`config.mk`:
```
export PLATFORM = ihp-sg13g2
export DESIGN_NAME = noc_packet_sink_flat
export DESIGN_NICKNAME = d
export VERILOG_FILES = /design/src/rtl/noc_packet_sink_pkg.sv /design/src/rtl/noc_packet_sink_if.sv /design/src/rtl/noc_packet_sink_sync_fifo.sv /design/src/rtl/noc_packet_sink.sv /design/src/flat_wrapper.sv
export SDC_FILE = /design/constraint.sdc
export NUM_CORES = 1
export LEC_CHECK = 0
export ABC_CLOCK_PERIOD_IN_PS = 2600
export BUFFER_PORTS_ARGS = -buffer_cell sg13g2_buf_2
export CAP_MARGIN = 20
export CELL_PAD_IN_SITES_DETAIL_PLACEMENT = 0
export CELL_PAD_IN_SITES_GLOBAL_PLACEMENT = 1
export CORE_MARGIN = 17
export CORE_UTILIZATION = 55
export CTS_BUF_LIST = sg13g2_buf_4
export CTS_CLUSTER_DIAMETER = 80
export DETAILED_ROUTE_END_ITERATION = 8
export HOLD_SLACK_MARGIN = 0.05
export PLACE_DENSITY_LB_ADDON = 0.05
export SLEW_MARGIN = 0
export SYNTH_ARGS = -nofsm -noshare
export SYNTH_HDL_FRONTEND = slang
export SYNTH_SLANG_ARGS = --single-unit
```
`constraint.sdc`:
```
create_clock -name clk -period 2.6 [get_ports clk]
set_clock_uncertainty 0.1 [all_clocks]
set_input_delay 0.13 -clock clk [delete_from_list [all_inputs] [get_ports clk]]
set_output_delay 0.13 -clock clk [all_outputs]
set_load 0.1 [all_outputs]
```
`src/rtl/noc_packet_sink_pkg.sv`:
```
// ---------------------------------------------------------------------------
// noc_pkg
//   Shared types and helpers for the NoC ejection-side packet sink.
//   - flit_type_e : 2-bit flit type carried in the top bits of every flit
//   - vc_state_e  : per-VC reassembly state
//   - pkt_desc_t  : descriptor pushed per completed packet. Fields are sized
//                   for the largest supported configuration (VC <= 16,
//                   DIM <= 16). Narrower builds zero-extend into them.
//   - get_dest/get_src/get_msg : field extraction from a zero-extended flit
//   - sat_inc     : saturating 16-bit increment for the length counter
// ---------------------------------------------------------------------------
package noc_pkg;

    localparam int MAX_VC_W = 4;
    localparam int MAX_R    = 4;
    localparam int MSG_W    = 12;
    localparam int LEN_W    = 16;
    localparam int ERR_W    = 4;

    // Bit positions inside pkt_err / pkt_desc_t.err
    localparam int ERR_TRUNC = 0;
    localparam int ERR_DEST  = 1;
    localparam int ERR_LEN   = 2;
    localparam int ERR_TAIL  = 3;

    typedef enum logic [1:0] {
        BODY0 = 2'b00,
        HEAD  = 2'b01,
        BODY1 = 2'b10,
        TAIL  = 2'b11
    } flit_type_e;

    typedef enum logic {
        IDLE = 1'b0,
        RECV = 1'b1
    } vc_state_e;

    typedef struct packed {
        logic [MAX_VC_W-1:0] vc;
        logic [2*MAX_R-1:0]  src;
        logic [MSG_W-1:0]    msg;
        logic [LEN_W-1:0]    len;
        logic [ERR_W-1:0]    err;
    } pkt_desc_t;

    // {destY, destX} occupies the lowest 2R bits.
    function automatic logic [2*MAX_R-1:0] get_dest(input logic [63:0] flit, input int r);
        return (2*MAX_R)'(flit & ((64'd1 << (2*r)) - 64'd1));
    endfunction

    // Source is stored Y-below-X in the flit but reported as {Y, X}.
    function automatic logic [2*MAX_R-1:0] get_src(input logic [63:0] flit, input int r);
        logic [63:0] mask;
        mask = (64'd1 << r) - 64'd1;
        return (2*MAX_R)'(((((flit >> (2*r)) & mask)) << r) | ((flit >> (3*r)) & mask));
    endfunction

    function automatic logic [MSG_W-1:0] get_msg(input logic [63:0] flit, input int r);
        return MSG_W'((flit >> (4*r)) & 64'hFFF);
    endfunction

    function automatic logic [LEN_W-1:0] sat_inc(input logic [LEN_W-1:0] x);
        return (x == '1) ? x : x + LEN_W'(1);
    endfunction

endpackage

```
`src/rtl/noc_packet_sink_if.sv`:
```
// ---------------------------------------------------------------------------
// noc_packet_sink_if
//   Flit ingress (valid/ready, VC tagged) and descriptor egress (valid/ready)
//   of the packet sink, plus its status counters.
//   slave  : view of the sink itself
//   master : view of the router / consumer environment
//   err_count exists only when NOC_SINK_ERR_COUNT_EN is defined.
// ---------------------------------------------------------------------------
interface noc_packet_sink_if import noc_pkg::*; #(
    parameter int DATA_WIDTH = 32,
    parameter int VC_W       = 2,
    parameter int R          = 1
);
    logic [DATA_WIDTH-1:0] flit_data;
    logic                  flit_valid;
    logic [VC_W-1:0]       flit_vc;
    logic                  flit_ready;

    logic                  pkt_valid;
    logic                  pkt_ready;
    logic [VC_W-1:0]       pkt_vc;
    logic [2*R-1:0]        pkt_src;
    logic [MSG_W-1:0]      pkt_msg;
    logic [LEN_W-1:0]      pkt_len;
    logic [ERR_W-1:0]      pkt_err;
    logic [31:0]           pkts_received;
`ifdef NOC_SINK_ERR_COUNT_EN
    logic [15:0]           err_count;
`endif

    modport slave (
        input  flit_data, flit_valid, flit_vc, pkt_ready,
        output flit_ready, pkt_valid, pkt_vc, pkt_src, pkt_msg, pkt_len, pkt_err,
        output pkts_received
`ifdef NOC_SINK_ERR_COUNT_EN
        , output err_count
`endif
    );

    modport master (
        output flit_data, flit_valid, flit_vc, pkt_ready,
        input  flit_ready, pkt_valid, pkt_vc, pkt_src, pkt_msg, pkt_len, pkt_err,
        input  pkts_received
`ifdef NOC_SINK_ERR_COUNT_EN
        , input err_count
`endif
    );

endinterface

```
`src/rtl/noc_packet_sink_sync_fifo.sv`:
```
// ---------------------------------------------------------------------------
// sync_fifo
//   Single-clock FIFO with registered occupancy flags.
//   Ports: clk, rst (sync, active-high), push/wr_data, pop/rd_data,
//          full, empty. DEPTH must be a power of two (>= 2).
//   rd_data shows the head entry; it is only meaningful while !empty.
//   Push while full and pop while empty are ignored.
// ---------------------------------------------------------------------------
module sync_fifo #(
    parameter int WIDTH = 8,
    parameter int DEPTH = 4
) (
    input  logic             clk,
    input  logic             rst,
    input  logic             push,
    input  logic [WIDTH-1:0] wr_data,
    input  logic             pop,
    output logic [WIDTH-1:0] rd_data,
    output logic             full,
    output logic             empty
);
    localparam int AW = (DEPTH > 1) ? $clog2(DEPTH) : 1;

    logic [WIDTH-1:0] mem [DEPTH];
    // Extra MSB distinguishes full from empty when the indices match.
    logic [AW:0]      wr_ptr, rd_ptr;

    assign empty   = (wr_ptr == rd_ptr);
    assign full    = (wr_ptr[AW] != rd_ptr[AW]) && (wr_ptr[AW-1:0] == rd_ptr[AW-1:0]);
    assign rd_data = mem[rd_ptr[AW-1:0]];

    // NOTE: state registers use non-blocking assignments so every flop samples
    // pre-edge values regardless of process ordering.
    always_ff @(posedge clk) begin
        if (rst) begin
            wr_ptr <= '0;
            rd_ptr <= '0;
        end else begin
            if (push && !full) wr_ptr <= wr_ptr + 1'b1;
            if (pop && !empty) rd_ptr <= rd_ptr + 1'b1;
        end
    end

    // NOTE: storage is deliberately not reset; the pointers alone define which
    // entries are valid, and leaving the array reset-free lets it map to RAM.
    always_ff @(posedge clk) begin
        if (push && !full) mem[wr_ptr[AW-1:0]] <= wr_data;
    end

endmodule

```
`src/rtl/noc_packet_sink.sv`:
```
// ---------------------------------------------------------------------------
// noc_packet_sink
//   Ejection-side network interface. Accepts one flit per cycle from a router
//   local port, reassembles packets independently per VC, checks framing,
//   destination, length and head/tail consistency, and queues one descriptor
//   per completed (or truncated) packet.
//   Ports: clk, rst (sync, active-high), bus (noc_packet_sink_if.slave):
//     flit_data/flit_valid/flit_vc/flit_ready  flit ingress
//     pkt_valid/pkt_ready/pkt_vc/src/msg/len/err descriptor egress
//     pkts_received                             descriptors pushed (wraps)
//     err_count                                 only with NOC_SINK_ERR_COUNT_EN:
//                                               errored descriptors + orphan
//                                               flits, saturating
//   Supported range: VC <= 16, DIM <= 16.
// ---------------------------------------------------------------------------
module noc_packet_sink import noc_pkg::*; #(
    parameter int DATA_WIDTH       = 32,
    parameter int VC               = 4,
    parameter int DIM              = 2,
    parameter int NODE_ID          = 0,
    parameter int FLITS_PER_PACKET = 16,
    parameter int DESC_DEPTH       = 4
) (
    input logic              clk,
    input logic              rst,
    noc_packet_sink_if.slave bus
);
    localparam int VC_W = (VC > 1) ? $clog2(VC) : 1;
    localparam int R    = (DIM > 1) ? $clog2(DIM) : 1;

    flit_type_e       ftype;
    logic [VC_W-1:0]  v;
    logic [2*R-1:0]   f_dest, f_src;
    logic [MSG_W-1:0] f_msg;
    logic             xfer;

    vc_state_e        state_q   [VC], state_d   [VC];
    logic [LEN_W-1:0] len_q     [VC], len_d     [VC];
    logic [2*R-1:0]   src_q     [VC], src_d     [VC];
    logic [MSG_W-1:0] msg_q     [VC], msg_d     [VC];
    logic             dest_ok_q [VC], dest_ok_d [VC];

    logic             push, pop, start_pkt, fifo_full, fifo_empty;
    logic [LEN_W-1:0] len_inc;
    pkt_desc_t        desc_in, desc_out;
    logic [31:0]      pkts_received_q;
`ifdef NOC_SINK_ERR_COUNT_EN
    logic             orphan;
    logic [15:0]      err_count_q;
`endif

    assign v      = bus.flit_vc;
    assign ftype  = flit_type_e'(bus.flit_data[DATA_WIDTH-1 -: 2]);
    assign f_dest = (2*R)'(get_dest(64'(bus.flit_data), R));
    assign f_src  = (2*R)'(get_src(64'(bus.flit_data), R));
    assign f_msg  = get_msg(64'(bus.flit_data), R);

    // Ready depends only on registered occupancy, so a same-cycle pop cannot
    // reopen a full sink and no comb path runs from pkt_ready to flit_ready.
    assign bus.flit_ready = !fifo_full;
    assign xfer           = bus.flit_valid && !fifo_full;

    // NOTE: every always_comb output gets a default before any branch, so no
    // path leaves a signal unassigned and no latch is inferred.
    always_comb begin
        state_d   = state_q;
        len_d     = len_q;
        src_d     = src_q;
        msg_d     = msg_q;
        dest_ok_d = dest_ok_q;
        push      = 1'b0;
        start_pkt = 1'b0;
`ifdef NOC_SINK_ERR_COUNT_EN
        orphan    = 1'b0;
`endif
        len_inc      = sat_inc(len_q[v]);
        desc_in      = '0;
        desc_in.vc   = MAX_VC_W'(v);
        desc_in.src  = (2*MAX_R)'(src_q[v]);
        desc_in.msg  = msg_q[v];
        desc_in.len  = len_inc;

        if (xfer) begin
            unique case (state_q[v])
                IDLE: begin
                    if (ftype == HEAD) start_pkt = 1'b1;
`ifdef NOC_SINK_ERR_COUNT_EN
                    else               orphan    = 1'b1;
`endif
                end
                RECV: begin
                    case (ftype)
                        HEAD: begin
                            // Close the old packet as truncated, then reuse
                            // this head to open the next one.
                            push                 = 1'b1;
                            desc_in.len          = len_q[v];
                            desc_in.err[ERR_TRUNC] = 1'b1;
                            start_pkt            = 1'b1;
                        end
                        TAIL: begin
                            push                   = 1'b1;
                            desc_in.err[ERR_DEST]  = !dest_ok_q[v];
                            desc_in.err[ERR_LEN]   = (len_inc != LEN_W'(FLITS_PER_PACKET));
                            desc_in.err[ERR_TAIL]  = (f_src != src_q[v]) || (f_msg != msg_q[v]);
                            state_d[v]             = IDLE;
                        end
                        default: len_d[v] = len_inc;
                    endcase
                end
                default: state_d[v] = IDLE;
            endcase
        end

        if (start_pkt) begin
            state_d[v]   = RECV;
            len_d[v]     = LEN_W'(1);
            src_d[v]     = f_src;
            msg_d[v]     = f_msg;
            dest_ok_d[v] = (f_dest == (2*R)'(NODE_ID));
        end
    end

    always_ff @(posedge clk) begin
        if (rst) begin
            for (int i = 0; i < VC; i++) begin
                state_q[i]   <= IDLE;
                len_q[i]     <= '0;
                src_q[i]     <= '0;
                msg_q[i]     <= '0;
                dest_ok_q[i] <= 1'b0;
            end
            pkts_received_q <= '0;
        end else begin
            state_q   <= state_d;
            len_q     <= len_d;
            src_q     <= src_d;
            msg_q     <= msg_d;
            dest_ok_q <= dest_ok_d;
            if (push) pkts_received_q <= pkts_received_q + 32'd1;
        end
    end

`ifdef NOC_SINK_ERR_COUNT_EN
    // A flit is either a push or an orphan, never both, so +1 per cycle suffices.
    always_ff @(posedge clk) begin
        if (rst) begin
            err_count_q <= '0;
        end else if (((push && desc_in.err != '0) || orphan) && err_count_q != 16'hFFFF) begin
            err_count_q <= err_count_q + 16'd1;
        end
    end
    assign bus.err_count = err_count_q;
`endif

    sync_fifo #(
        .WIDTH($bits(pkt_desc_t)),
        .DEPTH(DESC_DEPTH)
    ) u_desc_fifo (
        .clk    (clk),
        .rst    (rst),
        .push   (push),
        .wr_data(desc_in),
        .pop    (pop),
        .rd_data(desc_out),
        .full   (fifo_full),
        .empty  (fifo_empty)
    );

    assign pop = bus.pkt_ready && !fifo_empty;

    // Fields are forced to zero while empty so unwritten storage never leaks out.
    assign bus.pkt_valid     = !fifo_empty;
    assign bus.pkt_vc        = fifo_empty ? '0 : VC_W'(desc_out.vc);
    assign bus.pkt_src       = fifo_empty ? '0 : (2*R)'(desc_out.src);
    assign bus.pkt_msg       = fifo_empty ? '0 : desc_out.msg;
    assign bus.pkt_len       = fifo_empty ? '0 : desc_out.len;
    assign bus.pkt_err       = fifo_empty ? '0 : desc_out.err;
    assign bus.pkts_received = pkts_received_q;

endmodule
```
`src/flat_wrapper.sv`:
```
// flat-port wrapper written by rule: the top's interface ports become plain ports
module noc_packet_sink_flat import noc_pkg::*;
#(
    parameter int DATA_WIDTH       = 32,
    parameter int VC               = 4,
    parameter int DIM              = 2,
    parameter int NODE_ID          = 0,
    parameter int FLITS_PER_PACKET = 16,
    parameter int DESC_DEPTH       = 4
)
  (clk, rst, bus_flit_data, bus_flit_valid, bus_flit_vc, bus_pkt_ready, bus_flit_ready, bus_pkt_valid, bus_pkt_vc, bus_pkt_src, bus_pkt_msg, bus_pkt_len, bus_pkt_err, bus_pkts_received);
  noc_packet_sink_if #(.DATA_WIDTH(DATA_WIDTH)) bus_i ();
  input logic clk;
  input logic rst;
  input wire logic [$bits(bus_i.flit_data)-1:0] bus_flit_data;
  input wire logic [$bits(bus_i.flit_valid)-1:0] bus_flit_valid;
  input wire logic [$bits(bus_i.flit_vc)-1:0] bus_flit_vc;
  input wire logic [$bits(bus_i.pkt_ready)-1:0] bus_pkt_ready;
  output wire logic [$bits(bus_i.flit_ready)-1:0] bus_flit_ready;
  output wire logic [$bits(bus_i.pkt_valid)-1:0] bus_pkt_valid;
  output wire logic [$bits(bus_i.pkt_vc)-1:0] bus_pkt_vc;
  output wire logic [$bits(bus_i.pkt_src)-1:0] bus_pkt_src;
  output wire logic [$bits(bus_i.pkt_msg)-1:0] bus_pkt_msg;
  output wire logic [$bits(bus_i.pkt_len)-1:0] bus_pkt_len;
  output wire logic [$bits(bus_i.pkt_err)-1:0] bus_pkt_err;
  output wire logic [$bits(bus_i.pkts_received)-1:0] bus_pkts_received;
  assign bus_i.flit_data = bus_flit_data;
  assign bus_i.flit_valid = bus_flit_valid;
  assign bus_i.flit_vc = bus_flit_vc;
  assign bus_i.pkt_ready = bus_pkt_ready;
  assign bus_flit_ready = bus_i.flit_ready;
  assign bus_pkt_valid = bus_i.pkt_valid;
  assign bus_pkt_vc = bus_i.pkt_vc;
  assign bus_pkt_src = bus_i.pkt_src;
  assign bus_pkt_msg = bus_i.pkt_msg;
  assign bus_pkt_len = bus_i.pkt_len;
  assign bus_pkt_err = bus_i.pkt_err;
  assign bus_pkts_received = bus_i.pkts_received;
  noc_packet_sink #(.DATA_WIDTH(DATA_WIDTH), .VC(VC), .DIM(DIM), .NODE_ID(NODE_ID), .FLITS_PER_PACKET(FLITS_PER_PACKET), .DESC_DEPTH(DESC_DEPTH)) u_core (.clk(clk), .rst(rst), .bus(bus_i));
endmodule
```
After elaboration in Yosys (flattened, before gate mapping):

Memories as Yosys holds them, arrays and structs flattened. A register that Yosys moved wholly into a read port is not among the register bits.
Index checks and enable logic that the tools add are counted.

* mux-type cells: 54
* add/sub/neg operators: 4
* magnitude comparators: 2
* bitwise logic cells: 8
* eq/ne operators: 9
* reduce and logical (&&, ||, !) cells: 12

Operators by type and width (count)
* 2-to-1 mux 64 bit: 4
* 2-to-1 mux 16 bit: 6
* bitwise mux 64 bit: 1
* bitwise AND 60 bit: 1
* inverter 60 bit: 1
* bitwise mux 48 bit: 1
* 2-to-1 mux 12 bit: 4
* 2-to-1 mux 20 bit: 2
* adder 32 x 1 -> 32 bit (second input constant): 1
* binary-select mux 16 bit (select 2 bit): 1
* demux 16 bit (select 2 bit): 1
* binary-select mux 12 bit (select 2 bit): 1
* demux 12 bit (select 2 bit): 1
* 2-to-1 mux 4 bit: 5
* adder 16 x 1 -> 16 bit (second input constant): 1
* == test 16 bit (second input constant): 1
* inequality test 16 x 5 -> 1 bit (second input constant): 1
* 2-to-1 mux 2 bit: 7
* 2-to-1 mux 1 bit: 12
* inequality test 12 bit: 1
* bitwise mux 8 bit: 1
* bitwise OR 4 bit: 2
* adder 3 x 1 -> 3 bit (second input constant): 2
* logical AND 1 bit: 6
* other kinds (22): 25

* register bits: 166
* memory bits (writable): 144
* memories: 1
* input bits: 38
* output and inout port bits: 70

Memories
* u_core.u_desc_fifo.mem: words 4, width 36, rd ports 1, clocked after memory_dff 1, write ports 1, line noc_packet_sink_sync_fifo.sv:24 `logic [WIDTH-1:0] mem [DEPTH];`

Longest topological paths before layout:

Gate-level depths: netlist (run 1).

* depth after elaboration: 12
* mapped depth: 11
* mapped depth without buffers: 7

Cells and area by module:

A second synthesis (run 1) with hierarchy kept.

* cell total of the unflattened synthesis: 1388
* area, all modules: 30668.8 µm²

Modules (own cells, without submodules)
* noc_packet_sink: cells each 918, times used 1, area an instance 15678.2 µm²
* sync_fifo: cells each 470, times used 1, area an instance 14990.6 µm²

Worst setup path before layout (run 1):

No wires, ideal clock.

* kind: reg2reg
* start: register u_core.pkts_received_q[1], in the netlist u_core.bus.pkts_received[1]
* end: register u_core.pkts_received_q[27], in the netlist u_core.bus.pkts_received[27]
* stages on the path, launching flop included: 9
* data required time: 2.378 ns
* arrival: 1.631 ns
* setup time: 0.122 ns
* clock period less this slack: 1.854 ns
* slack: 0.746 ns
* buffers on the path: 2
* cell sequence: dfrbpq_1 nand4_1 buf_1 or4_1 nor4_2 buf_2 nand4_1 nor2_1 mux2_1

* longest elaborated chain between the ends: 1

Ends and longest elaborated chain
* start: declaration: line noc_packet_sink.sv:46 `logic [31:0] pkts_received_q;`
* start signal: assignment: line noc_packet_sink.sv:140 `if (push) pkts_received_q <= pkts_received_q + 32'd1;`
* adder 32 x 1 -> 32 bit: line noc_packet_sink.sv:140

Every way passes these cells.
A chain may end at the register's enable or synchronous reset.

Worst setup path in the final report (run 1):

* start: register u_core.u_desc_fifo.wr_ptr[0]
* end: memory u_core.u_desc_fifo.mem[3][25] (netlist bit)

* longest elaborated chain between the ends: 8

Ends and longest elaborated chain
* start: declaration: line noc_packet_sink_sync_fifo.sv:26 `logic [AW:0] wr_ptr, rd_ptr;`
* start signal: assignment: line noc_packet_sink_sync_fifo.sv:39 `if (push && !full) wr_ptr <= wr_ptr + 1'b1;`
* == test 2 bit: line noc_packet_sink_sync_fifo.sv:29 `assign full = (wr_ptr[AW] != rd_ptr[AW]) && (wr_ptr[AW-1:0] == rd_ptr[AW-1:0]);`
* logical AND 1 bit: line noc_packet_sink_sync_fifo.sv:29
* logical NOT 1 bit: line noc_packet_sink_sync_fifo.sv:47, noc_packet_sink.sv:61
* logical AND 1 bit: line noc_packet_sink.sv:61 `assign xfer = bus.flit_valid && !fifo_full;`
* 2-to-1 mux 1 bit: line noc_packet_sink.sv:83 `if (xfer) begin`
* logical AND 1 bit: line noc_packet_sink_sync_fifo.sv:47 `if (push && !full) mem[wr_ptr[AW-1:0]] <= wr_data;`
* 2-to-1 mux 1 bit: line noc_packet_sink_sync_fifo.sv:47
* 2-to-1 mux 1 bit (implied by the code): line noc_packet_sink_sync_fifo.sv:47
* end: declaration: line noc_packet_sink_sync_fifo.sv:24

Parallel ways exist; a longest one is shown, timed or not.

==> flow_summary.json, run 1 <==
{
  "status": "finished clean",
  "rrSetupSlack_ps": 440,
  "worstHoldStart": "bus_flit_valid",
  "use_metal3_pct": 16.2,
  "power_switching_share_pct": 14.6,
  "antenna_found_initial": 0,
  "end_kind": "flip-flop",
  "cp_slowest_cell": "buf_1",
  "min_period_ps": 2160,
  "synth_area_sq_um": 28100,
  "grt_max_degree": 9,
  "p_switching_mw": 1.26,
  "regArea_sq_um": 15300,
  "timing_hold_violations_final": 0,
  "seqPwrFrac_pct": 75.6,
  "dpl.hpwl_um": 38700,
  "tightest_slew_ps": 444,
  "layout.nets": 1938,
  "clock.fmax_mhz": 463,
  "rr_worst_depth": 7,
  "critPathRequiredTime_ps": 2780,
  "clock_sinks": 312,
  "grt_use_metal4_pct": 0.0191,
  "antenna_left": 0,
  "p_clk_share_pct": 20.4,
  "first_iter_violations": 480,
  "synth_cells": 1411,
  "power_density_nw_per_um2": 270,
  "ioPinCount": 108,
  "syn-mean-instance-area_sq_um": 19.9,
  "vdd_drop_max_uv": 4950,
  "grt_setup_unrepaired": "no",
  "hold_path.class": "input port to flip-flop",
  "mostFrequentLayoutCells": "dfrbpq_1, tiehi, nand2_1",
  "yosysSeqAreaShare_pct": 54.5,
  "busiest_layer": "Metal2",
  "clkTransAtPathRegs_ps": 60,
  "coreArea_sq_um": 50300,
  "clock_path_buffers": 3,
  "critPathArrivalTime_ps": 2340,
  "setup_violations": 0,
  "hold_depth": 4,
  "power_leakage_nw": 1280,
  "area_growth_pct": 14.0,
  "grt_pass1_wl_um": 79100,
  "worstSetupPathType": "flip-flop to flip-flop",
  "multiInputGateArea_sq_um": 11400,
  "drv_fanout": 0,
  "drt-wirelength-per-cell_um": 26.5,
  "drt-total-wl_um": 50300,
  "drtPass1Iterations": 5,
  "finalMaxSlewViolations": 0,
  "taps": 0,
  "grt_pass1_vias": 11812,
  "overflow": 0,
  "rows": 59,
  "postLayoutCellArea_sq_um": 32000,
  "crit_fanout": 8,
  "die_h_um": 260,
  "ys_ff_latch": 312,
  "ys.flop_type": "dfrbpq_1",
  "cts_tree": "built",
  "internal_power_mw": 7.37,
  "metal2_usage_pct": 23.1,
  "cts_buffers": 49,
  "die_w_um": 260,
  "worstReg2RegStart": "u_core.u_desc_fifo.wr_ptr[0]",
  "drc": 0,
  "via_per_inst": 5.81,
  "critical-path-max-stage-delay_ps": 340,
  "n_antenna_cell": 0,
  "synthDistinctLibCells": 39,
  "r2r_end": "u_core.u_desc_fifo.mem[3][25]",
  "drv_cap": 0,
  "fin_tns_setup_ps": 0,
  "start_util_pct": 55.8,
  "max_slew_margin_pct": 82.3,
  "io_buffers": 93,
  "critPathLaunchType": "flip-flop",
  "htreeDepth": 3,
  "vias": 11039,
  "crit_top_cell": "nor3_2",
  "gr-usage-all-layers_pct": 9.66,
  "p_comb_share_pct": 3.9,
  "root_buffer": "buf_4",
  "min_to": "u_core.len_q[16]",
  "crit_chain": "xor2_1, nor3_2, inv_1, nand3_1, nor3_2, buf_1, mux2_1",
  "place.gp.congestion": 0.506,
  "fill_cells": 2525,
  "dpl-instance-area_sq_um": 30900,
  "clock_latency_ps": 400,
  "ys_warn_count": 1,
  "drive_gt1_share_pct": 9.31,
  "dieArea_sq_um": 67500,
  "finalCritPeriodShare_pct": 83.1
}
[cells in the mapped netlist, types with 4 or more instances]
cell	number	area (sq um)
dfrbpq_1	312	15300
nand2_1	265	1920
o21ai_1	136	1230
a21oi_1	88	798
mux2_1	81	1470
mux4_1	68	2590
nor2_1	68	494
and2_1	52	472
buf_1	49	356
buf_2	45	408
xnor2_1	40	581
nand4_1	30	327
inv_1	24	131
nand3_1	23	209
nor3_1	19	172
xor2_1	16	232
nor4_1	15	163
buf_4	10	145
buf_8	10	236
nor3_2	9	147
and3_1	6	76.2
a21o_1	5	63.5
and4_1	5	72.6
nor2b_1	5	45.4
nand2b_1	4	36.3
[metrics by stage]
stage	util, %	total power [mW]	hold WS, ps	instances	setup WS, ps
finish	63.6	8.63	84.4	1901	440
global route	63.6	8.85	97.1	1901	259
CTS	63.6	8.65	80.6	1901	437
detailed placement	61.5	6.94	176	1830	250
global placement	61.5	6.94	170	1830	308
floorplan	-	6.87	136	1722	746
[state kept, by name, indices dropped and copies added, names as in the netlist, named ones only]
name                       count
u_core.bus.pkts_received      32
u_core.msg_q                  48
u_core.u_desc_fifo.wr_ptr      3
u_core.state_q                 4
u_core.len_q                  64
u_core.dest_ok_q               4
u_core.u_desc_fifo.rd_ptr      3
u_core.u_desc_fifo.mem       144
u_core.src_q                   8
[area by class of cell]
class	instances	share of cell area, %
inverters	24	0.408
tie cells	312	7.08
repair buffers	243	6.78
flip-flops and latches	312	47.8
clock inverters	3	0.0907
multi-input cells	958	35.6
clock buffers	49	2.22
[worst max-delay path by stage]
stage                            startpoint                             to  slack (ps)
2_1_floorplan   u_core.bus.pkts_received[1]   u_core.bus.pkts_received[27]         750
3_3_place_gp                 bus_flit_vc[0]  u_core.u_desc_fifo.mem[1][34]         310
3_5_place_dp                 bus_flit_vc[0]  u_core.u_desc_fifo.mem[1][16]         250
4_1_cts        u_core.u_desc_fifo.wr_ptr[0]  u_core.u_desc_fifo.mem[3][22]         440
5_1_grt        u_core.u_desc_fifo.wr_ptr[0]  u_core.u_desc_fifo.mem[3][25]         260
6_report       u_core.u_desc_fifo.wr_ptr[0]  u_core.u_desc_fifo.mem[3][25]         440
[critical path, delay by kind of cell (launching register included)]
family	cells	cell delay (ps)
xor+xnor	1	180
buf+inv	2	450
flops	1	280
mux	1	230
simple gates	3	790
[logic make-up after synthesis]
family,Yosys count,synth area share (%)
other,1,0.0259
DFF,312,54.5
muxes,150,14.5
buffers and inverters,140,4.87
xor gates and xnor gates,56,2.90
AOI/OAI and AO/OA,233,7.65
and+or+nand+nor,519,15.6
[power by group through the flow]
stage,Combinational [mW],Sequential [mW],Clock (mW)
after floorplan,0.244,6.63,0
after global placement,0.309,6.63,0
after detailed placement,0.312,6.63,0
after CTS,0.331,6.53,1.79
after global routing,0.371,6.52,1.96
final,0.339,6.53,1.76
[per-layer routing]
layer   routed length [um]  up-vias  part of all wire, %
Metal1                   -     5883                    -
Metal2               26200     5025                   52
Metal3               23400      131                   46
Metal4                 825        0                  1.6
Metal5                   0        -                    0
[what timing repair did]
action | in CTS | in global routing
hold buffers | 19 | 0
endpoints found under the hold margin | 85 | 0
resized for setup | 0 | 0
setup buffers | 0 | 0
Note: power is estimated with default switching activity, not from simulation.
==> run 2, diff against run 1 <==
- ABC_CLOCK_PERIOD_IN_PS: 2600 -> 1810
- CORE_UTILIZATION: 55 -> 46
- clock period: 2.6 -> 1.81 ns (I/O delays scaled with it)
==> run 2 against run 1 <==
Net effect: via count grew 2.1%; largest power group unchanged; cell count rose by 5.0%; maximum frequency rose by 28%; setup slack lost 310 ps; clock power rose by 45%; die area increased by 17%.
==> flow_summary.json, run 2 (synthesized netlist as in run 1, its figures left out) <==
{
  "area_growth_pct": 19.8,
  "crit_fanout": 8,
  "clock_sinks": 312,
  "largest_register_ffs": 144,
  "antenna_left": 0,
  "coreArea_sq_um": 59600,
  "finalCritPeriodShare_pct": 93.0,
  "clkTransAtPathRegs_ps": 60,
  "hold_path.class": "input port to flip-flop",
  "taps": 0,
  "status": "finished clean",
  "start_util_pct": 47.1,
  "layout.cells.non_filler": 1997,
  "antenna_found_initial": 0,
  "cts_tree": "built",
  "critPathRequiredTime_ps": 1950,
  "timing_hold_violations_final": 0,
  "p_comb_share_pct": 4.1,
  "drv_cap": 0,
  "first_iter_violations": 429,
  "grt_pass1_vias": 12230,
  "worstSetupPathType": "flip-flop to flip-flop",
  "clock_latency_ps": 400,
  "p_clk_share_pct": 20.6,
  "finalMaxSlewViolations": 0,
  "io_buffers": 93,
  "clock.fmax_mhz": 594,
  "clock_path_buffers": 3,
  "wirelength_metal2_um": 27000,
  "grt_max_degree": 9,
  "dpl.hpwl_um": 40600,
  "rr_worst_depth": 9,
  "wl_metal3_um": 24400,
  "critPathArrivalTime_ps": 1830,
  "worstReg2RegStart": "u_core.u_desc_fifo.rd_ptr[0]",
  "die_w_um": 281,
  "end_kind": "flip-flop",
  "vdd_drop_max_uv": 15900,
  "final_common_cell": "tiehi",
  "gr-usage-all-layers_pct": 8.54,
  "cts_buffers": 49,
  "dieArea_sq_um": 79000,
  "mostFrequentLayoutCells": "tiehi, dfrbpq_1, nand2_1",
  "tightest_slew_ps": 414,
  "setup_violations": 0,
  "overflow": 0,
  "seqPwrFrac_pct": 75.3,
  "fin_tns_setup_ps": 0,
  "cp-endpoint": "u_core.u_desc_fifo.mem[1][19]",
  "die_h_um": 281,
  "fill_cells": 3221,
  "rows": 64,
  "hold_depth": 4,
  "grt_pass1_wl_um": 81400,
  "drtPass1Iterations": 5,
  "startpoint": "u_core.u_desc_fifo.rd_ptr[0]",
  "layout.nets": 2034,
  "wl_metal4_um": 574,
  "max_slew_margin_pct": 83.5,
  "min_period_ps": 1680,
  "n_antenna_cell": 0,
  "htreeDepth": 3,
  "drive_gt1_share_pct": 12.2,
  "place.gp.congestion": 0.502,
  "drt-total-wl_um": 51900,
  "via_per_inst": 5.65,
  "placed_cells": 1916,
  "ioPinCount": 108,
  "drt-wirelength-per-cell_um": 26.0,
  "drv_fanout": 0,
  "power_leakage_nw": 1780,
  "rrSetupSlack_ps": 130,
  "power_switching_share_pct": 14.8,
  "internal_power_mw": 10.6,
  "power_density_nw_per_um2": 370,
  "vias": 11274,
  "root_buffer": "buf_4",
  "p_switching_mw": 1.84,
  "critPathLaunchType": "flip-flop",
  "r2r_end": "u_core.u_desc_fifo.mem[1][19]",
  "drc": 0,
  "fin_util_pct": 56.4
}
[run 2: power by group through the flow]
| stage | Combinational, mW | Clock [mW] | Sequential [mW] |
|---|---|---|---|
| floorplan | 0.350 | 0 | 9.52 |
| global placement | 0.471 | 0 | 9.52 |
| detailed placement | 0.473 | 0 | 9.53 |
| CTS | 0.504 | 2.62 | 9.37 |
| global route | 0.562 | 2.87 | 9.36 |
| finish | 0.511 | 2.56 | 9.38 |
[run 2: worst min path at each step]
| stage | from | slack, ps | end |
|---|---|---|---|
| 2_1_floorplan | bus_flit_data[4] | 100 | u_core.msg_q[0] |
| 3_3_place_gp | u_core.u_desc_fifo.mem[1][9] | 170 | u_core.u_desc_fifo.mem[1][9] |
| 3_5_place_dp | u_core.u_desc_fifo.mem[0][9] | 180 | u_core.u_desc_fifo.mem[0][9] |
| 4_1_cts | bus_flit_vc[0] | 50 | u_core.u_desc_fifo.mem[2][34] |
| 5_1_grt | bus_flit_vc[1] | 80 | u_core.u_desc_fifo.mem[1][35] |
| 6_report | bus_flit_vc[1] | 90 | u_core.u_desc_fifo.mem[3][35] |
[run 2: critical path, stage by stage (launching register included)]
cell and delay [ps]:
dfrbpq_1 240, xor2_1 160, nor3_2 100, buf_1 100, nor3_1 140, buf_2 170, nand3_1 140, buf_4 150
buf_2 120, o21ai_1 100
[run 2: area by class of cell]
class | count | area (sq um) | share of cell area [%]
Timing Repair Buffer | 339 | 3790 | 11.3
Sequential cell | 312 | 15300 | 45.5
Tie cell | 312 | 2260 | 6.73
Clock buffer | 49 | 711 | 2.12
Inverter | 24 | 132 | 0.394
Multi-Input combinational cell | 958 | 11400 | 33.9
Clock inverter | 3 | 29.0 | 0.0863
[run 2: what timing repair did]
item / CTS / global route
gates resized for setup: 17 / 10
setup buffers: 0 / 7
pin swaps: 0 / 4
hold buffers: 21 / 1
endpoints found under the setup margin: 34 / 107
hold endpoints to repair: 106 / 2
[run 2: layer usage]
layer   vias to the layer above  part of all wire (%)  track usage (%)
Metal3                       99                    47             14.8
Metal1                     6076                     -                -
Metal4                        0                   1.1                0
Metal5                        -                     0                0
Metal2                     5099                    52             19.8
[run 2: metrics by stage]
| stage | setup WS [ps] | hold WS [ps] | power [mW] | area (sq um) |
|---|---|---|---|---|
| 2_1_floorplan | -38.9 | 96.3 | 9.87 | 30300 |
| 3_3_place_gp | -76.7 | 171 | 10.0 | 32400 |
| 3_5_place_dp | -53.1 | 175 | 10.0 | 32400 |
| 4_1_cts | 6.01 | 51.8 | 12.5 | 33500 |
| 5_1_grt | -5.22 | 81.2 | 12.8 | 33600 |
| 6_report | 126 | 91.6 | 12.5 | 33600 |
